==> config.mk <==
export PLATFORM = ihp-sg13g2
export DESIGN_NAME = osc_trig_acq_flat
export DESIGN_NICKNAME = d
export VERILOG_FILES = /design/src/rtl/osc_trig_acq_if.sv /design/src/rtl/osc_trig_acq.sv /design/src/flat_wrapper.sv
export SDC_FILE = /design/constraint.sdc
export NUM_CORES = 1
export LEC_CHECK = 0
export ABC_CLOCK_PERIOD_IN_PS = 2000
export BUFFER_PORTS_ARGS = -buffer_cell sg13g2_buf_2
export CORE_AREA = 20 20 287 290
export DETAILED_ROUTE_END_ITERATION = 8
export DIE_AREA = 0 0 307 310
export PLACE_DENSITY = 0.5
export REMOVE_ABC_BUFFERS = 1
export SYNTH_ARGS = -nofsm -noshare
export SYNTH_HDL_FRONTEND = slang
export SYNTH_SLANG_ARGS = --single-unit
export TNS_END_PERCENT = 1
==> constraint.sdc <==
create_clock -name clk -period 2 [get_ports clk]
set_input_delay 0.2 -clock clk [delete_from_list [all_inputs] [get_ports clk]]
set_output_delay 0.2 -clock clk [all_outputs]
set_load 0.02 [all_outputs]
==> src/rtl/osc_trig_acq_if.sv <==
`default_nettype none
// ============================================================================
// Module      : osc_trig_acq_if
// Description : Bus bundle between the ADC capture registers, the trigger /
//               acquisition sequencer and the sample RAM write port.
// Revision    : 1.0  initial release
// ============================================================================
interface osc_trig_acq_if #(
    parameter int NCH   = 4,
    parameter int DW    = 8,
    parameter int RAM_W = 10
);
    logic [NCH*DW-1:0] data_in;
    logic              arm;
    logic              rd_done;
    logic [1:0]        mode;
    logic [NCH-1:0]    trig_en;
    logic              trig_rising;
    logic [DW-1:0]     thresh_lo;
    logic [DW-1:0]     thresh_hi;
    logic [RAM_W-1:0]  tot;
    logic              ext_trig;
    logic              trig_in;
    logic [RAM_W-1:0]  triggerpoint;
    logic [RAM_W-1:0]  nsmp;
    logic [4:0]        downsample;
    logic              highres;

    logic              wr_en;
    logic [RAM_W-1:0]  wraddress;
    logic [NCH*DW-1:0] wr_data;
    logic [RAM_W-1:0]  trig_addr;
    logic              data_ready;
    logic              acquiring;
    logic              trig_out;

    // Control/sample source side
    modport master (
        output data_in, arm, rd_done, mode, trig_en, trig_rising, thresh_lo,
               thresh_hi, tot, ext_trig, trig_in, triggerpoint, nsmp,
               downsample, highres,
        input  wr_en, wraddress, wr_data, trig_addr, data_ready, acquiring,
               trig_out
    );

    // Sequencer side
    modport slave (
        input  data_in, arm, rd_done, mode, trig_en, trig_rising, thresh_lo,
               thresh_hi, tot, ext_trig, trig_in, triggerpoint, nsmp,
               downsample, highres,
        output wr_en, wraddress, wr_data, trig_addr, data_ready, acquiring,
               trig_out
    );
endinterface
`default_nettype wire

==> src/rtl/osc_trig_acq.sv <==
`default_nettype none
// ============================================================================
// Module      : osc_trig_acq
// Description : Multi-channel window trigger with time-over-threshold
//               qualification, NORMAL/AUTO/FORCE modes and pre/post-trigger
//               capture sequencing into a circular sample RAM.
// Options     : OSC_HIGHRES_EN - enables per-channel averaging (highres)
// Revision    : 1.0  initial release
// ============================================================================
module osc_trig_acq #(
    parameter int NCH        = 4,
    parameter int DW         = 8,
    parameter int RAM_W      = 10,
    parameter int AUTO_TICKS = 25000000,
    parameter int MAXHR      = 5
) (
    input logic              clk,
    input logic              rst,
    osc_trig_acq_if.slave    bus
);
    localparam logic [2:0]  c_st_idle    = 3'd0;
    localparam logic [2:0]  c_st_preacq  = 3'd1;
    localparam logic [2:0]  c_st_waiting = 3'd2;
    localparam logic [2:0]  c_st_postacq = 3'd3;
    localparam logic [2:0]  c_st_done    = 3'd4;
    localparam logic [31:0] c_auto_ticks = 32'(AUTO_TICKS);
    localparam logic [RAM_W:0] c_cnt_one = (RAM_W+1)'(1);

    logic [NCH*DW-1:0] r_d1;
    logic [NCH-1:0]    r_w1, r_w2, w_win, w_edge, w_cond, w_fire;
    logic [31:0]       r_ds_cnt, r_wait_cnt, w_ds_max;
    logic              w_tick, w_store, w_selftrig, w_trigger, r_trig_out;
    logic [2:0]        r_state, w_state_nxt;
    logic [RAM_W-1:0]  r_sc, w_sc_nxt, w_sc_inc, w_post_len, w_first;
    logic [RAM_W-1:0]  r_wraddr, r_trig_addr, w_trig_addr_nxt;
    logic              r_acq, w_acq_nxt, r_ready, w_ready_nxt;
    logic [NCH*DW-1:0] w_wr_data;

    // Input sample and window-state pipeline
    always_ff @(posedge clk) begin
        if (rst) begin
            r_d1 <= '0;
            r_w1 <= '0;
            r_w2 <= '0;
        end else begin
            r_d1 <= bus.data_in;
            r_w1 <= w_win;
            r_w2 <= r_w1;
        end
    end

    // Store tick: one sample in every 2^downsample
    assign w_ds_max = (32'd1 << bus.downsample) - 32'd1;
    assign w_tick   = (bus.downsample == 5'd0) || (r_ds_cnt == w_ds_max);
    assign w_store  = w_tick & r_acq;

    // Downsample phase counter, free-running in every state
    always_ff @(posedge clk) begin
        if (rst || w_tick) r_ds_cnt <= '0;
        else               r_ds_cnt <= r_ds_cnt + 32'd1;
    end

    for (genvar c = 0; c < NCH; c++) begin : g_ch
        logic [DW-1:0]  w_smp;
        logic [RAM_W:0] r_cnt;
        logic           r_fire_c;

        assign w_smp     = r_d1[c*DW +: DW];
        assign w_win[c]  = (w_smp >= bus.thresh_lo) && (w_smp <= bus.thresh_hi);
        assign w_edge[c] = bus.trig_rising ? (r_w1[c] & ~r_w2[c]) : (~r_w1[c] & r_w2[c]);
        assign w_cond[c] = bus.trig_rising ? r_w1[c] : ~r_w1[c];
        assign w_fire[c] = r_fire_c;

        // Edge detect with optional time-over-threshold qualification
        always_ff @(posedge clk) begin
            if (rst) begin
                r_cnt    <= '0;
                r_fire_c <= 1'b0;
            end else if (bus.tot == '0) begin
                r_cnt    <= '0;
                r_fire_c <= w_edge[c];
            end else begin
                r_fire_c <= 1'b0;
                if (r_cnt > {1'b0, bus.tot}) begin
                    r_fire_c <= 1'b1;
                    r_cnt    <= '0;
                end else if (w_edge[c]) begin
                    r_cnt <= c_cnt_one;
                end else if (w_tick && (r_cnt != '0)) begin
                    if (!w_cond[c])      r_cnt <= '0;
                    else if (r_cnt != '1) r_cnt <= r_cnt + c_cnt_one;
                end
            end
        end
    end

    assign w_selftrig = (|(bus.trig_en & w_fire)) | bus.ext_trig;
    assign w_trigger  = w_selftrig | bus.trig_in
                      | ((bus.mode == 2'd1) && (r_wait_cnt == c_auto_ticks))
                      | ((bus.mode == 2'd2) && (r_wait_cnt == 32'd0));

    // Cycles spent in WAITING; holds once the AUTO limit is reached
    always_ff @(posedge clk) begin
        if (rst || (r_state != c_st_waiting)) r_wait_cnt <= '0;
        else if (r_wait_cnt != c_auto_ticks)  r_wait_cnt <= r_wait_cnt + 32'd1;
    end

    assign w_sc_inc   = r_sc + 1'b1;
    assign w_post_len = bus.nsmp - bus.triggerpoint;
    assign w_first    = {{(RAM_W-1){1'b0}}, w_store};

    // Acquisition sequencer: next state and flags
    always_comb begin
        w_state_nxt     = r_state;
        w_sc_nxt        = r_sc;
        w_acq_nxt       = r_acq;
        w_ready_nxt     = r_ready;
        w_trig_addr_nxt = r_trig_addr;
        case (r_state)
            c_st_idle: begin
                if (bus.arm) begin
                    w_state_nxt = c_st_preacq;
                    w_sc_nxt    = '0;
                    w_acq_nxt   = 1'b1;
                end
            end
            c_st_preacq: begin
                if (w_store) w_sc_nxt = w_sc_inc;
                if ((bus.triggerpoint == '0) || (w_store && (w_sc_inc == bus.triggerpoint))) begin
                    w_state_nxt = c_st_waiting;
                    w_sc_nxt    = '0;
                end
            end
            c_st_waiting: begin
                if (w_trigger) begin
                    // The store made in the trigger cycle is the first post-trigger sample
                    w_trig_addr_nxt = r_wraddr;
                    w_sc_nxt        = w_first;
                    if ((w_post_len == '0) || (w_first == w_post_len)) begin
                        w_state_nxt = c_st_done;
                        w_acq_nxt   = 1'b0;
                        w_ready_nxt = 1'b1;
                    end else begin
                        w_state_nxt = c_st_postacq;
                    end
                end
            end
            c_st_postacq: begin
                if (w_store) begin
                    w_sc_nxt = w_sc_inc;
                    if (w_sc_inc == w_post_len) begin
                        w_state_nxt = c_st_done;
                        w_acq_nxt   = 1'b0;
                        w_ready_nxt = 1'b1;
                    end
                end
            end
            c_st_done: begin
                if (bus.rd_done) begin
                    w_ready_nxt = 1'b0;
                    if (bus.arm) begin
                        w_state_nxt = c_st_preacq;
                        w_sc_nxt    = '0;
                        w_acq_nxt   = 1'b1;
                    end else begin
                        w_state_nxt = c_st_idle;
                    end
                end
            end
            default: begin
                w_state_nxt = c_st_idle;
                w_acq_nxt   = 1'b0;
                w_ready_nxt = 1'b0;
            end
        endcase
    end

    // Sequencer registers, write pointer and neighbour trigger output
    always_ff @(posedge clk) begin
        if (rst) begin
            r_state     <= c_st_idle;
            r_sc        <= '0;
            r_acq       <= 1'b0;
            r_ready     <= 1'b0;
            r_trig_addr <= '0;
            r_wraddr    <= '0;
            r_trig_out  <= 1'b0;
        end else begin
            r_state     <= w_state_nxt;
            r_sc        <= w_sc_nxt;
            r_acq       <= w_acq_nxt;
            r_ready     <= w_ready_nxt;
            r_trig_addr <= w_trig_addr_nxt;
            r_trig_out  <= w_selftrig;
            if (w_store) r_wraddr <= r_wraddr + 1'b1;
        end
    end

`ifdef OSC_HIGHRES_EN
    localparam int c_aw = DW + MAXHR;
    logic [MAXHR-1:0] r_hr_cnt;
    logic             w_hr_flush, w_hr_on;
    logic [4:0]       w_shift;

    assign w_hr_flush = (r_hr_cnt == '1);
    assign w_hr_on    = bus.highres && (bus.downsample != 5'd0);
    assign w_shift    = (bus.downsample > 5'(MAXHR)) ? 5'(MAXHR) : bus.downsample;

    // Accumulated-sample counter bounding the averaging depth
    always_ff @(posedge clk) begin
        if (rst || w_tick || w_hr_flush) r_hr_cnt <= '0;
        else                             r_hr_cnt <= r_hr_cnt + 1'b1;
    end

    for (genvar c = 0; c < NCH; c++) begin : g_hr
        logic [c_aw-1:0] r_acc, w_sum;
        logic [DW-1:0]   w_avg;
        assign w_sum = r_acc + c_aw'(r_d1[c*DW +: DW]);
        assign w_avg = DW'(w_sum >> w_shift);
        assign w_wr_data[c*DW +: DW] = w_hr_on ? w_avg : r_d1[c*DW +: DW];

        // Running sum, restarted at every store tick or depth overflow
        always_ff @(posedge clk) begin
            if (rst || w_tick || w_hr_flush) r_acc <= '0;
            else                             r_acc <= w_sum;
        end
    end
`else
    localparam int c_unused_maxhr = MAXHR;
    logic w_unused_hr;
    assign w_unused_hr = bus.highres;
    assign w_wr_data   = r_d1;
`endif

    assign bus.wr_en      = w_store;
    assign bus.wraddress  = r_wraddr;
    assign bus.wr_data    = w_wr_data;
    assign bus.trig_addr  = r_trig_addr;
    assign bus.data_ready = r_ready;
    assign bus.acquiring  = r_acq;
    assign bus.trig_out   = r_trig_out;
endmodule
`default_nettype wire

==> src/flat_wrapper.sv <==
// flat-port wrapper written by rule: the top's interface ports become plain ports
module osc_trig_acq_flat 
#(
    parameter int NCH        = 4,
    parameter int DW         = 8,
    parameter int RAM_W      = 10,
    parameter int AUTO_TICKS = 25000000,
    parameter int MAXHR      = 5
)
  (clk, rst, bus_data_in, bus_arm, bus_rd_done, bus_mode, bus_trig_en, bus_trig_rising, bus_thresh_lo, bus_thresh_hi, bus_tot, bus_ext_trig, bus_trig_in, bus_triggerpoint, bus_nsmp, bus_downsample, bus_highres, bus_wr_en, bus_wraddress, bus_wr_data, bus_trig_addr, bus_data_ready, bus_acquiring, bus_trig_out);
  osc_trig_acq_if #(.NCH(NCH), .DW(DW), .RAM_W(RAM_W)) bus_i ();
  input logic clk;
  input logic rst;
  input wire logic [$bits(bus_i.data_in)-1:0] bus_data_in;
  input wire logic [$bits(bus_i.arm)-1:0] bus_arm;
  input wire logic [$bits(bus_i.rd_done)-1:0] bus_rd_done;
  input wire logic [$bits(bus_i.mode)-1:0] bus_mode;
  input wire logic [$bits(bus_i.trig_en)-1:0] bus_trig_en;
  input wire logic [$bits(bus_i.trig_rising)-1:0] bus_trig_rising;
  input wire logic [$bits(bus_i.thresh_lo)-1:0] bus_thresh_lo;
  input wire logic [$bits(bus_i.thresh_hi)-1:0] bus_thresh_hi;
  input wire logic [$bits(bus_i.tot)-1:0] bus_tot;
  input wire logic [$bits(bus_i.ext_trig)-1:0] bus_ext_trig;
  input wire logic [$bits(bus_i.trig_in)-1:0] bus_trig_in;
  input wire logic [$bits(bus_i.triggerpoint)-1:0] bus_triggerpoint;
  input wire logic [$bits(bus_i.nsmp)-1:0] bus_nsmp;
  input wire logic [$bits(bus_i.downsample)-1:0] bus_downsample;
  input wire logic [$bits(bus_i.highres)-1:0] bus_highres;
  output wire logic [$bits(bus_i.wr_en)-1:0] bus_wr_en;
  output wire logic [$bits(bus_i.wraddress)-1:0] bus_wraddress;
  output wire logic [$bits(bus_i.wr_data)-1:0] bus_wr_data;
  output wire logic [$bits(bus_i.trig_addr)-1:0] bus_trig_addr;
  output wire logic [$bits(bus_i.data_ready)-1:0] bus_data_ready;
  output wire logic [$bits(bus_i.acquiring)-1:0] bus_acquiring;
  output wire logic [$bits(bus_i.trig_out)-1:0] bus_trig_out;
  assign bus_i.data_in = bus_data_in;
  assign bus_i.arm = bus_arm;
  assign bus_i.rd_done = bus_rd_done;
  assign bus_i.mode = bus_mode;
  assign bus_i.trig_en = bus_trig_en;
  assign bus_i.trig_rising = bus_trig_rising;
  assign bus_i.thresh_lo = bus_thresh_lo;
  assign bus_i.thresh_hi = bus_thresh_hi;
  assign bus_i.tot = bus_tot;
  assign bus_i.ext_trig = bus_ext_trig;
  assign bus_i.trig_in = bus_trig_in;
  assign bus_i.triggerpoint = bus_triggerpoint;
  assign bus_i.nsmp = bus_nsmp;
  assign bus_i.downsample = bus_downsample;
  assign bus_i.highres = bus_highres;
  assign bus_wr_en = bus_i.wr_en;
  assign bus_wraddress = bus_i.wraddress;
  assign bus_wr_data = bus_i.wr_data;
  assign bus_trig_addr = bus_i.trig_addr;
  assign bus_data_ready = bus_i.data_ready;
  assign bus_acquiring = bus_i.acquiring;
  assign bus_trig_out = bus_i.trig_out;
  osc_trig_acq #(.NCH(NCH), .DW(DW), .RAM_W(RAM_W), .AUTO_TICKS(AUTO_TICKS), .MAXHR(MAXHR)) u_core (.clk(clk), .rst(rst), .bus(bus_i));
endmodule
==> ihp-sg13g2_excerpts/config.mk <==
# Excerpt of ihp-sg13g2/config.mk
# A value set with ?= is a default, which the design's own settings replace.
export DONT_USE_CELLS += \
sg13g2_lgcp_1 \
sg13g2_sighold \
sg13g2_slgcp_1 \
sg13g2_dfrbp_2
export IO_PLACER_V ?= Metal2
export IO_PLACER_H ?= Metal3
export MIN_ROUTING_LAYER    ?= Metal2
export MAX_ROUTING_LAYER    ?= Metal5
==> ihp-sg13g2_excerpts/tech.lef <==
# Excerpt of ihp-sg13g2/lef/sg13g2_tech.lef
LAYER Metal1
  TYPE ROUTING ;
  DIRECTION HORIZONTAL ;
  PITCH 0.42 ;
  WIDTH 0.16 ;
END Metal1
LAYER Metal2
  TYPE ROUTING ;
  DIRECTION VERTICAL ;
  PITCH 0.48 ;
  WIDTH 0.20 ;
END Metal2
LAYER Metal3
  TYPE ROUTING ;
  DIRECTION HORIZONTAL ;
  PITCH 0.42 ;
  WIDTH 0.20 ;
END Metal3
LAYER Metal4
  TYPE ROUTING ;
  DIRECTION VERTICAL ;
  PITCH 0.48 ;
  WIDTH 0.20 ;
END Metal4
LAYER Metal5
  TYPE ROUTING ;
  DIRECTION HORIZONTAL ;
  PITCH 0.42 ;
  WIDTH 0.20 ;
END Metal5
# Excerpt of ihp-sg13g2/lef/sg13g2_stdcell.lef
SITE CoreSite
  CLASS CORE ;
  SIZE 0.48 BY 3.78 ;
END CoreSite
==> ihp-sg13g2_excerpts/setRC.tcl <==
# Excerpt of ihp-sg13g2/setRC.tcl
# Resistance in kohm and capacitance in pF, per um of wire. Final timing uses extracted values instead.
set_layer_rc -layer Metal2 -resistance 2.53519E-03 -capacitance 1.69121E-04
set_layer_rc -layer Metal3 -resistance 1.54329E-03 -capacitance 1.82832E-04
set_layer_rc -layer Metal4 -resistance 6.31424E-04 -capacitance 1.66454E-04
set_layer_rc -layer Metal5 -resistance 6.84051E-04 -capacitance 8.57431E-05
set_wire_rc -signal -resistance 2.07259E-03 -capacitance 1.73072E-04
set_wire_rc -clock -resistance 2.48603E-03 -capacitance 1.44812E-04
==> ihp-sg13g2_excerpts/cells.lib <==
/* Excerpt of the cell library that the flow read, with its values unchanged. It holds, for a
   selection of cell families, the type with the most instances after synthesis of the first run.
   Some cells of the worst setup path after synthesis of the first run are included. Delay tables
   are given for some arcs of that path. Where several tables fit an arc's edges, the slowest sets
   its delay; tables that set no delay on this path are left out. Other cells, attributes and tables
   are omitted. */
/* ihp-sg13g2/lib/sg13g2_stdcell_typ_1p20V_25C.lib */
library (sg13g2_stdcell_typ_1p20V_25C) {
  delay_model : table_lookup;
  capacitive_load_unit (1,pf);
  leakage_power_unit : "1pW";
  time_unit : "1ns";
  voltage_unit : "1V";
  nom_temperature : 25;
  nom_voltage : 1.2;
  operating_conditions (sg13g2_stdcell_typ_1p20V_25C) {
    process : 1;
    temperature : 25;
    voltage : 1.2;
  }
  lu_table_template (TIMING_DELAY_7x7ds1) {
    variable_1 : input_net_transition;
    variable_2 : total_output_net_capacitance;
  }
  cell (sg13g2_buf_1) {
    area : 7.2576;
    cell_leakage_power : 110.317;
    pin (X) {
      direction : "output";
      function : "A";
      max_capacitance : 0.3;
    }
    pin (A) {
      direction : "input";
      capacitance : 0.00226339;
      rise_capacitance : 0.00229273;
      fall_capacitance : 0.00223405;
    }
  }
  cell (sg13g2_dfrbpq_1) {
    area : 48.9888;
    cell_leakage_power : 510.516;
    pin (Q) {
      direction : "output";
      function : "IQ";
      max_capacitance : 0.3;
      timing () {
        related_pin : "CLK";
        timing_sense : non_unate;
        timing_type : rising_edge;
        cell_rise (TIMING_DELAY_7x7ds1) {
          index_1 ("0.0186, 0.0966, 0.174, 0.3294, 0.6408, 1.263, 2.5074");
          index_2 ("0.001, 0.0234, 0.039, 0.0648, 0.108, 0.18, 0.3");
          values ( \
            "0.156312, 0.221556, 0.264872, 0.336742, 0.456284, 0.655461, 0.98727", \
            "0.193883, 0.259702, 0.303134, 0.374646, 0.494267, 0.693571, 1.02603", \
            "0.219552, 0.28525, 0.328671, 0.400172, 0.519756, 0.718981, 1.05283", \
            "0.258003, 0.323679, 0.367198, 0.438686, 0.558207, 0.75734, 1.0894", \
            "0.313349, 0.378983, 0.422406, 0.494019, 0.613563, 0.812697, 1.14462", \
            "0.389671, 0.455303, 0.498808, 0.570266, 0.689911, 0.889149, 1.22102", \
            "0.492522, 0.55849, 0.601935, 0.673454, 0.793027, 0.992345, 1.32417" \
          );
        }
      }
    }
    pin (CLK) {
      direction : "input";
      capacitance : 0.00276968;
      rise_capacitance : 0.00296935;
      fall_capacitance : 0.00253673;
    }
    pin (D) {
      direction : "input";
      capacitance : 0.00141962;
      rise_capacitance : 0.00140953;
      fall_capacitance : 0.00142972;
    }
    pin (RESET_B) {
      direction : "input";
      capacitance : 0.00508666;
      rise_capacitance : 0.00509659;
      fall_capacitance : 0.00507838;
    }
    ff (IQ,IQN) {
      clear : "RESET_B'";
      clocked_on : "CLK";
      next_state : "D";
    }
  }
  cell (sg13g2_nor2_1) {
    area : 7.2576;
    cell_leakage_power : 82.9235;
    pin (Y) {
      direction : "output";
      function : "!(A+B)";
      max_capacitance : 0.3;
    }
    pin (A) {
      direction : "input";
      capacitance : 0.00304068;
      rise_capacitance : 0.00301218;
      fall_capacitance : 0.00306918;
    }
    pin (B) {
      direction : "input";
      capacitance : 0.00291906;
      rise_capacitance : 0.00299277;
      fall_capacitance : 0.00284534;
    }
  }
  cell (sg13g2_xor2_1) {
    area : 14.5152;
    pin (X) {
      direction : "output";
      function : "(A^B)";
      max_capacitance : 0.3;
      timing () {
        related_pin : "B";
        timing_sense : positive_unate;
        timing_type : combinational;
        when : "!A";
        cell_fall (TIMING_DELAY_7x7ds1) {
          index_1 ("0.0186, 0.0966, 0.174, 0.3294, 0.6408, 1.263, 2.5074");
          index_2 ("0.001, 0.0234, 0.039, 0.0648, 0.108, 0.18, 0.3");
          values ( \
            "0.0809645, 0.141876, 0.177067, 0.234528, 0.330408, 0.490294, 0.756544", \
            "0.112178, 0.174534, 0.210026, 0.267472, 0.363279, 0.522967, 0.78912", \
            "0.133433, 0.197358, 0.233275, 0.290774, 0.386687, 0.546587, 0.812502", \
            "0.163567, 0.230612, 0.266597, 0.324382, 0.420676, 0.5805, 0.846538", \
            "0.203263, 0.277128, 0.313833, 0.37142, 0.467291, 0.6271, 0.893498", \
            "0.253888, 0.337879, 0.376417, 0.43392, 0.530161, 0.689753, 0.955462", \
            "0.313236, 0.417072, 0.460775, 0.52154, 0.618794, 0.779204, 1.04564" \
          );
        }
      }
    }
    pin (A) {
      direction : "input";
      capacitance : 0.00574527;
      rise_capacitance : 0.00581365;
      fall_capacitance : 0.00567688;
    }
    pin (B) {
      direction : "input";
      capacitance : 0.00513561;
      rise_capacitance : 0.00521677;
      fall_capacitance : 0.00505445;
    }
  }
}
# --- Word-level counts from Yosys, hierarchy flattened ---
# Cells that the tools add are included.
totals:
  ff_bits: 188
  word_cells: 217
op_classes:
  add_sub_neg: 10
  eq_ne: 32
  muxes: 60
  n_bitwise: 24
  order_cmp: 12
  reduce_logical: 54
  n_shift: 1
op_table:
  columns: ["op", "count"]
  rows:
  - ["$mux 11", 8]
  - ["$add 32x1->32 const B", 2]
  - ["$mux 10", 5]
  - ["$pmux 10 s5", 1]
  - ["$add 11x1->11 const B", 4]
  - ["$gt 11x10->1", 4]
  - ["$ne 11x11->1 const B", 4]
  - ["$reduce_bool 11->1", 4]
  - ["$mux 1", 36]
  - ["$eq 32x25->1 const B", 1]
  - ["$eq 32x32->1", 1]
  - ["$ge 8x8->1", 4]
  - ["$le 8x8->1", 4]
  - ["$logic_not 32->1", 1]
  - ["$ne 32x25->1 const B", 1]
  - ["$shl 1x5->32 const A", 1]
  - ["$sub 32x1->32 const B", 1]
  - ["$logic_not 10->1", 3]
  - ["$mux 3", 7]
  - ["$add 10x1->10 const B", 2]
  - ["$eq 10x10->1", 2]
  - ["$reduce_or 4->1", 5]
  - ["$reduce_and 2->1", 9]
  - ["$reduce_and 6->1", 3]
  - ["other kinds (26)", 80]

# --- Depth between registers and ports, before layout ---
# Gate-level depths: netlist of the first run.
logic_depth:
  ltp_word: 10
  mapped_depth: 16

# --- Worst setup path after synthesis of the first run ---
# OpenSTA, ideal clock, no wires.
synth_path:
  path_kind: "flip-flop to flip-flop"
  start: "register u_core.r_ds_cnt[1]"
  end: "register u_core.r_ds_cnt[31]"
  slack_ps: -172
  arrival_time_ps: 2052
  required_time_ps: 1880
  path_stages_with_launch: 17
  path_cell_list: "dfrbpq_1 buf_16 and4_1 buf_8 and3_2 buf_8 nand4_1 buf_4 nor4_2 and4_1 buf_4 and3_2 and2_2 buf_8 nand4_1 xor2_1 nor2_2"
synth_via:
  elab_chain_len: 3
synth_lines:
  columns: ["element", "line_no", "rtl"]
  rows:
  - ["start: declaration", "osc_trig_acq.sv:31", "logic [31:0] r_ds_cnt, r_wait_cnt, w_ds_max;"]
  - ["start signal: assignment", "osc_trig_acq.sv:60", "else r_ds_cnt <= r_ds_cnt + 32'd1;"]
  - ["parallel branches: the longest is 3 deep, another holds $add 32x1->32", null, null]
# Parallel ways; which one is timed is not known.
# A chain may end at the register's enable or synchronous reset.

# --- Worst setup path after layout of the first run ---
layout_path:
  start: "register u_core.r_ds_cnt[3]"
  end: "register u_core.r_ds_cnt[31]"
# Same word-level chain as after synthesis.

# --- Use of the excerpt's cells after synthesis of the first run ---
synth_cell_usage:
  columns: ["lib_cell", "count", "area_um2"]
  rows:
  - ["nor2_1", 193, 1400.7]
  - ["dfrbpq_1", 188, 9209.9]
  - ["buf_1", 170, 1233.8]
  - ["xor2_1", 56, 812.9]
  - ["other types (34)", 1205, 12073.0]
  - ["total", 1812, 24730.3]

# --- Cell delays on the worst setup path before layout of the first run ---
# OpenSTA, ideal clock, no wires.
synth_launch:
  path_kind: "flip-flop to flip-flop"
  launch_clock_arrival_ns: 0.0000
synth_path_arcs:
  columns: ["lib_cell", "pins", "edge_in_out", "in_slew_ns", "output_load_pF", "arc_delay_ns"]
  rows:
  - ["dfrbpq_1", "CLK -> Q", "rise -> rise", 0.0000, 0.0173, 0.1948]
  - ["buf_16", "A -> X", "rise -> rise", 0.0798, 0.0200, 0.0893]
  - ["and4_1", "C -> X", "rise -> rise", 0.0219, 0.0087, 0.1655]
  - ["buf_8", "A -> X", "rise -> rise", 0.0606, 0.0108, 0.0801]
  - ["and3_2", "C -> X", "rise -> rise", 0.0211, 0.0087, 0.1409]
  - ["buf_8", "A -> X", "rise -> rise", 0.0449, 0.0139, 0.0737]
  - ["nand4_1", "D -> Y", "rise -> fall", 0.0218, 0.0036, 0.1042]
  - ["buf_4", "A -> X", "fall -> fall", 0.0798, 0.0139, 0.1008]
  - ["nor4_2", "B -> Y", "fall -> rise", 0.0278, 0.0163, 0.2011]
  - ["and4_1", "C -> X", "rise -> rise", 0.2044, 0.0039, 0.2031]
  - ["buf_4", "A -> X", "rise -> rise", 0.0445, 0.0108, 0.0927]
  - ["and3_2", "C -> X", "rise -> rise", 0.0295, 0.0077, 0.1423]
  - ["and2_2", "B -> X", "rise -> rise", 0.0432, 0.0087, 0.1101]
  - ["buf_8", "A -> X", "rise -> rise", 0.0381, 0.0168, 0.0715]
  - ["nand4_1", "C -> Y", "rise -> fall", 0.0229, 0.0050, 0.1128]
  - ["xor2_1", "B -> X", "fall -> fall", 0.0952, 0.0055, 0.1240]
  - ["nor2_2", "B -> Y", "fall -> rise", 0.0647, 0.0014, 0.0446]
synth_path_end:
  arrival_time_ns: 2.0518
  required_time_ns: 1.8798
  slack_ns: -0.1720

==> qor.yml, run 1 <==
synthesis:
  yosysMostFrequentCell: "nor2_1"
  synth_commonest_cells: "193 x nor2_1, 188 x dfrbpq_1, 170 x buf_1"
  ys_types: 38
  ys_seq_area_frac: 0.3724
  synthCells: 1812
  syn_avg_cell_area_um2: 13.65
  synth_top_area_share: 0.3724
  yosys.area.top_type: "dfrbpq_1"
  synth-main-ff-cell: "dfrbpq_1"
  ys_ff_latch: 188
  yosys-top-cells-area: "dfrbpq_1 37%, nor2_1 5.7%, buf_1 5.0%"
  synth_area_um2: 24730
  synth-warning-count: 1
worst_setup_path:
  crit_path_end_kind: "flip-flop"
  cp_max_fo: 5
  startpoint_type: "flip-flop"
  critPathArrivalTime_ps: 2220
  path_class: "reg -> reg"
  critPathRequiredTime_ps: 2260
final_layout:
  area_growth_syn_to_layout_pct: 19.88
  drive_gt1_frac: 0.1383
  fill_cells: 4467
  regArea_um2: 9241
  final_nets: 2330
  diodes: 0
  multi_input_area_um2: 13000
floorplanning:
  die_w_um: 307
  ioPinCount: 153
  dieArea_um2: 95170
  die_h_um: 310
  start_util: 0.3509
  nWellTaps: 0
  fp-row-count: 70
  fp.coreArea_um2: 70490
power:
  powerDensity_nw_per_um2: 327.4
  switching_share: 0.1818
  combPwrFrac: 0.093
  power.leakage_nw: 2683
  cell_internal_pwr_mw: 7.939
  finalPower_mw: 9.707
  switchingPower_mw: 1.765
  p_seq_frac: 0.537
  peakVddDrop_v: 0.009799
  p_clk_frac: 0.371
sta:
  period_needed_ps: 1959
  rsz0062_at_grt: "yes"
  setup_viol: 0
  drv_fanout: 1
  drv_slew: 0
  hold_viol: 0
  fin_hold_ws_ps: 27.23
  post-route-period-util: 0.9795
  worst_pin_slew_ps: 307.4
  max_slew_margin: 0.8774
  max_freq_ghz: 0.5105
  finalClockSkew_ps: 16.99
clock_network:
  cts_tree: "done"
  clk_path_buf_depth: 3
  insertion_delay_ps: 390
  htree_levels: 5
  cts-root-buf: "buf_8"
  numCtsBuffers: 49
  path_clk_slew_ps: 30
  cts.sinks: 188
global_route:
  grt_max_degree: 17
  globalRouteOverflowTotal: 0
  grt_pass1_wl_mm: 84.74
  grt_util_all_layers: 0.07409
  antenna_found_initial: 0
  grt_pass1_vias: 12950
placement:
  io_buffer_count: 151
  finalWeightedCongestion: 0.5831
  dp_hpwl_mm: 43.40
detailed_routing:
  drtAntennaViolNets: 0
  top_layer_used: "Metal4"
  metal3WireLength_mm: 25.66
  vias_per_cell: 5.676
  first_iter_violations: 509
  drt_first_pass_iters: 4
  wl_metal4_um: 883
  drc: 0
  wl_metal2_mm: 27.77
  vias: 12690
  wl_per_cell_um: 24.30
  wl_mm: 54.32
run_status:
  outcome: "finished, violations left"
  violations: "max-fanout violations"
job:
  max-cap-violations: 0
worst_hold_path:
  hp-class: "in -> reg"
[power groups by stage]
stage	Sequential [mW]	Combinational, mW	Clock (mW)
after global placement	5.25	0.837	0
after detailed placement	5.25	0.841	0
after global routing	5.21	1.00	3.86
final	5.21	0.900	3.60
after floorplan	5.26	0.455	0
after CTS	5.20	0.885	3.70
[timing repair]
item                                    in CTS  in global routing
pin swaps                                    9                 49
hold buffers                                32                  0
cloned                                       0                  0
gates resized for setup                     14                 41
hold endpoints to repair                    32                  0
setup buffers                                5                 34
endpoints found under the setup margin       9                 75
[kinds of logic (layout without fill, tap and decap cells)]
kind of cell,count (synthesis),after routing,share of synthesized area
xor gates and xnor gates,121,121,0.07102
DFF,188,188,0.3724
muxes,27,27,0.01981
other,1,188,0.0002935
buffers and inverters,338,574,0.1070
and+or+nand+nor,819,819,0.2968
AOI/OAI and AO/OA,318,318,0.1326
[layer usage]
layer   GRT usage  vias to the layer above
Metal5          0                        -
Metal4          0                        0
Metal3     0.1301                      189
Metal2     0.1695                     5651
Metal1          -                     6845
[sequential cells by signal, indices dropped and copies added (netlist names)]
| register | flops |
|---|---|
| u_core.g_ch.r_fire_c | 4 |
| u_core.bus.trig_out | 1 |
| u_core.r_w1 | 4 |
| u_core.r_wait_cnt | 32 |
| u_core.bus.wr_data | 32 |
| u_core.r_sc | 10 |
| u_core.g_ch.r_cnt | 44 |
| u_core.bus.trig_addr | 10 |
| u_core.bus.wraddress | 10 |
| u_core.r_ds_cnt | 32 |
| u_core.bus.data_ready | 1 |
| u_core.r_state | 3 |
| u_core.r_w2 | 4 |
| u_core.bus.acquiring | 1 |
[cells in the final DEF, fill, tap and decap left out, drive strengths merged, types with 27 or more instances in the layout]
cell type / instances
nand2b: 57
nor3: 37
xor2: 56
tiehi: 188
dfrbpq: 188
xnor2: 65
nor2b: 101
nand3: 73
dlygate4sd3: 32
nand4: 40
mux2: 27
inv: 102
a221oi: 46
o21ai: 129
nor2: 196
a22oi: 48
nand2: 135
a21oi: 79
buf: 440
and2: 54
nor4: 39
[area by class of cell]
type                            instances  share of cell area
Multi-Input combinational cell       1285              0.4386
Sequential cell                       188              0.3117
Timing Repair Buffer                  423              0.1340
Clock buffer                           49             0.05073
Tie cell                              188             0.04602
Inverter                               98             0.01824
Clock inverter                          4           0.0007343
[path summary, 6_finish.rpt]
check	startpoint	end	slack [ps]	depth (start not counted)
worst max-delay path	u_core.r_ds_cnt[3]$_SDFF_PP0_	u_core.r_ds_cnt[31]$_SDFF_PP0_	40	12
worst min-delay path	rst	u_core.r_w2[1]$_SDFF_PP0_	30	2
worst max register to register	u_core.r_ds_cnt[3]$_SDFF_PP0_	u_core.r_ds_cnt[31]$_SDFF_PP0_	40	12
worst min register to register	u_core.r_w1[3]$_SDFF_PP0_	u_core.r_w2[3]$_SDFF_PP0_	320	1
[per-stage QoR]
stage               area [um^2]  TNS (ps)  worst slack, ps  instances    util
finish                    29650         0            40.96       2235  0.4206
floorplan                 23980    -371.7           -66.65       1759       -
global placement          27120     -3606           -120.5       2115  0.3848
detailed placement        27120     -4471           -154.1       2115  0.3848
CTS                       29260    -4.083           -4.083       2202  0.4151
global route              29650     -1990           -102.3       2235  0.4206
[worst max-delay path: stages, from the launching register on]
cell      delay, ps
dfrbpq_2        220
buf_1            90
and4_1          160
and3_2          150
nand4_1         100
buf_2           110
nor4_2          170
and4_2          250
and3_2          160
and2_2          120
nand4_1         120
xor2_1          130
nor2_2           50
Note: power is estimated with default switching activity, not from simulation.
==> run 2, diff against run 1 <==
- CORE_AREA: 20 20 287 290 -> 20 20 256 259
- DIE_AREA: 0 0 307 310 -> 0 0 276 279
- PLACE_DENSITY: 0.5 -> 0.62
==> run 2 against run 1 <==
The flow still finishes with violations (max-fanout violations). Fmax is 2.1% higher. Combinational power is essentially flat. Sequential cell count stayed put. Clock skew is 8.1 ps lower. Non-clock buffer count down 43. Critical path type unchanged.
==> qor.yml, run 2 (synthesis gave the netlist of run 1 again) <==
placement:
  dp_slack_ps: -129.4  # +24.69 ps
  finalWeightedCongestion: 0.6051  # +3.8%
  postPlaceCellArea_um2: 26820  # -1.1%
  io_buffer_count: 151  # unchanged
  dp_hpwl_mm: 41.26  # -4.9%
  dp.cells: 2084  # -1.5%
detailed_routing:
  drt_first_pass_iters: 5  # +1
  drc: 0  # unchanged
  vias_per_cell: 5.832  # +2.7%
  wl_per_cell_um: 23.79  # -2.1%
  wl_mm: 52.14  # -4.0%
  metal3WireLength_mm: 24.10  # -6.1%
  top_layer_used: "Metal4"
  drtAntennaViolNets: 0  # unchanged
  wl_metal2_mm: 26.18  # -5.7%
  vias: 12780  # +0.77%
  first_iter_violations: 769  # +51%
  wl_metal4_mm: 1.868  # +110%
power:
  p_seq_frac: 0.536  # about the same
  combPwrFrac: 0.092  # about the same
  p_clk_frac: 0.371  # about the same
  power.leakage_nw: 1765  # -34%
  powerDensity_nw_per_um2: 330.8  # +1.1%
  switchingPower_mw: 1.774  # +0.49%
  switching_share: 0.1827  # +0.0008844
  peakVddDrop_v: 0.007143  # -27%
  cell_internal_pwr_mw: 7.932  # about the same
global_route:
  grt_util_all_layers: 0.08785  # +0.01376
  grt_pass1_wl_mm: 81.71  # -3.6%
  grt_pass1_vias: 12800  # -1.2%
  grt_max_degree: 17  # unchanged
  globalRouteOverflowTotal: 0  # unchanged
  antenna_found_initial: 0  # unchanged
sta:
  worst_pin_slew_ps: 417.3  # +109.9 ps
  finalClockSkew_ps: 8.892  # -8.103 ps
  setup_viol: 0  # unchanged
  setup_ws_ps: 80.51  # +39.55 ps
  drv_slew: 0  # unchanged
  drv_fanout: 1  # unchanged
  max_freq_ghz: 0.5210  # +2.1%
  hold_viol: 0  # unchanged
  rsz0062_at_grt: "yes"
  post-route-period-util: 0.9597  # -0.01978
  max_slew_margin: 0.8336  # -0.04381
  period_needed_ps: 1919  # -39.55 ps
final_layout:
  final_cell_mix: "188 x tiehi, 186 x nor2_1, 171 x buf_2, 167 x dfrbpq_1, 157 x buf_1"
  largest_reg_flops: 44  # unchanged
  final_nets: 2287  # -1.8%
  design_area_um2: 29340  # -1.0%
  area_growth_syn_to_layout_pct: 18.64
  diodes: 0  # unchanged
  regMostFlops: "u_core.g_ch.r_cnt"
  drive_gt1_frac: 0.1391  # +0.0008873
  final_cells: 2192  # -1.9%
  fill_cells: 3199  # -28%
  final_common_cell: "tiehi"
worst_setup_path:
  cp_max_fo: 5  # unchanged
  crit_path_end_kind: "flip-flop"
  critical_path.startpoint: "u_core.r_sc[3]$_SDFFE_PP0P_"
  startpoint_type: "flip-flop"
  critPathArrivalTime_ps: 2160  # -60 ps
  timing.rr.start: "u_core.r_sc[3]$_SDFFE_PP0P_"
  timing.reg2reg.worst_path_depth: 14  # +2
  critPathRequiredTime_ps: 2240  # -20 ps
  crit_end: "u_core.bus.acquiring$_SDFFE_PP0P_"
  r2r_slack_ps: 80  # +40 ps
  path_class: "reg -> reg"
  r2r_end: "u_core.bus.acquiring$_SDFFE_PP0P_"
worst_hold_path:
  hp-class: "in -> reg"
  min_from: "rst"
clock_network:
  cts-root-buf: "buf_8"
  cts.sinks: 188  # unchanged
  insertion_delay_ps: 380  # about the same
  cts_tree: "done"
  htree_levels: 5  # unchanged
  numCtsBuffers: 49  # unchanged
  clk_path_buf_depth: 3  # unchanged
  path_clk_slew_ps: 30  # about the same
job:
  max-cap-violations: 0  # unchanged
run_status:
  violations: "max-fanout violations"
  outcome: "finished, violations left"
floorplanning:
  dieArea_um2: 77000  # -19%
  nWellTaps: 0  # unchanged
  die_w_um: 276  # -10%
  start_util: 0.4478  # +0.09691
  ioPinCount: 153  # unchanged
  die_h_um: 279  # -10%
  fp.coreArea_um2: 55230  # -22%
  fp-row-count: 62  # -11%
-- run 2: cell count changes in the layout (fill, tap and decap cells not counted), sizes merged --
cell / delta
buf: -43
-- run 2: stage by stage --
step             util  TNS (ps)  total power [mW]  hold slack (ps)
4_1_cts        0.5240         0             9.722            12.30
6_report       0.5312         0             9.708            31.99
2_1_floorplan       -    -371.7             5.715            252.7
3_5_place_dp   0.4856     -3276             6.063            305.4
3_3_place_gp   0.4856     -2528             6.053            301.3
5_1_grt        0.5312    -863.8             10.01            21.66
-- run 2: worst max-delay path, stage by stage (launching register included) --
cell and delay, ps:
dfrbpq_1 220, nand4_1 130, buf_2 110, nor2_2 70, xnor2_1 100, buf_2 110, mux2_1 160, and4_1 90
or4_1 200, o21ai_1 70, or4_1 150, buf_2 100, buf_1 70, o21ai_1 60, a221oi_1 150
-- run 2: layout make-up --
type,count,area (um^2),area share
tie,188,1364,0.04650
timing repair buffer,380,3612,0.1231
clock buffer,49,1504,0.05126
clock inverter,4,21.77,0.0007420
sequential,188,9248,0.3152
multi-input combinational,1285,13050,0.4448
inverter,98,540.7,0.01843
-- run 2: layer usage --
layer,vias to the layer above,global-route usage
Metal1,6763,-
Metal2,5706,0.2098
Metal3,314,0.1473
Metal4,0,0.0009576
Metal5,-,0
-- run 2: worst min-delay path by stage --
stage,to,slack (ps),cells past startpoint
final,u_core.r_w2[2]$_SDFF_PP0_,30,2
after CTS,u_core.r_w2[2]$_SDFF_PP0_,10,2
after detailed placement,u_core.r_w2[3]$_SDFF_PP0_,310,1
after floorplan,u_core.bus.wraddress[7]$_SDFFE_PP0P_,250,1
after global routing,u_core.r_w2[0]$_SDFF_PP0_,20,2
after global placement,u_core.r_w2[3]$_SDFF_PP0_,300,1
-- run 2: power groups by stage --
stage	combinational [mW]	sequential [mW]	clock, mW
after floorplan	0.455	5.26	0
after global routing	0.988	5.21	3.82
after global placement	0.804	5.25	0
final	0.897	5.21	3.60
after detailed placement	0.814	5.25	0
after CTS	0.859	5.20	3.66
-- run 2: what timing repair did --
item	4_1_cts	5_1_grt
setup buffers	3	22
pin swaps	6	36
cloned	0	0
gates resized for setup	13	48
hold endpoints to repair	32	0
hold buffers	32	0
endpoints found under the setup margin	8	50
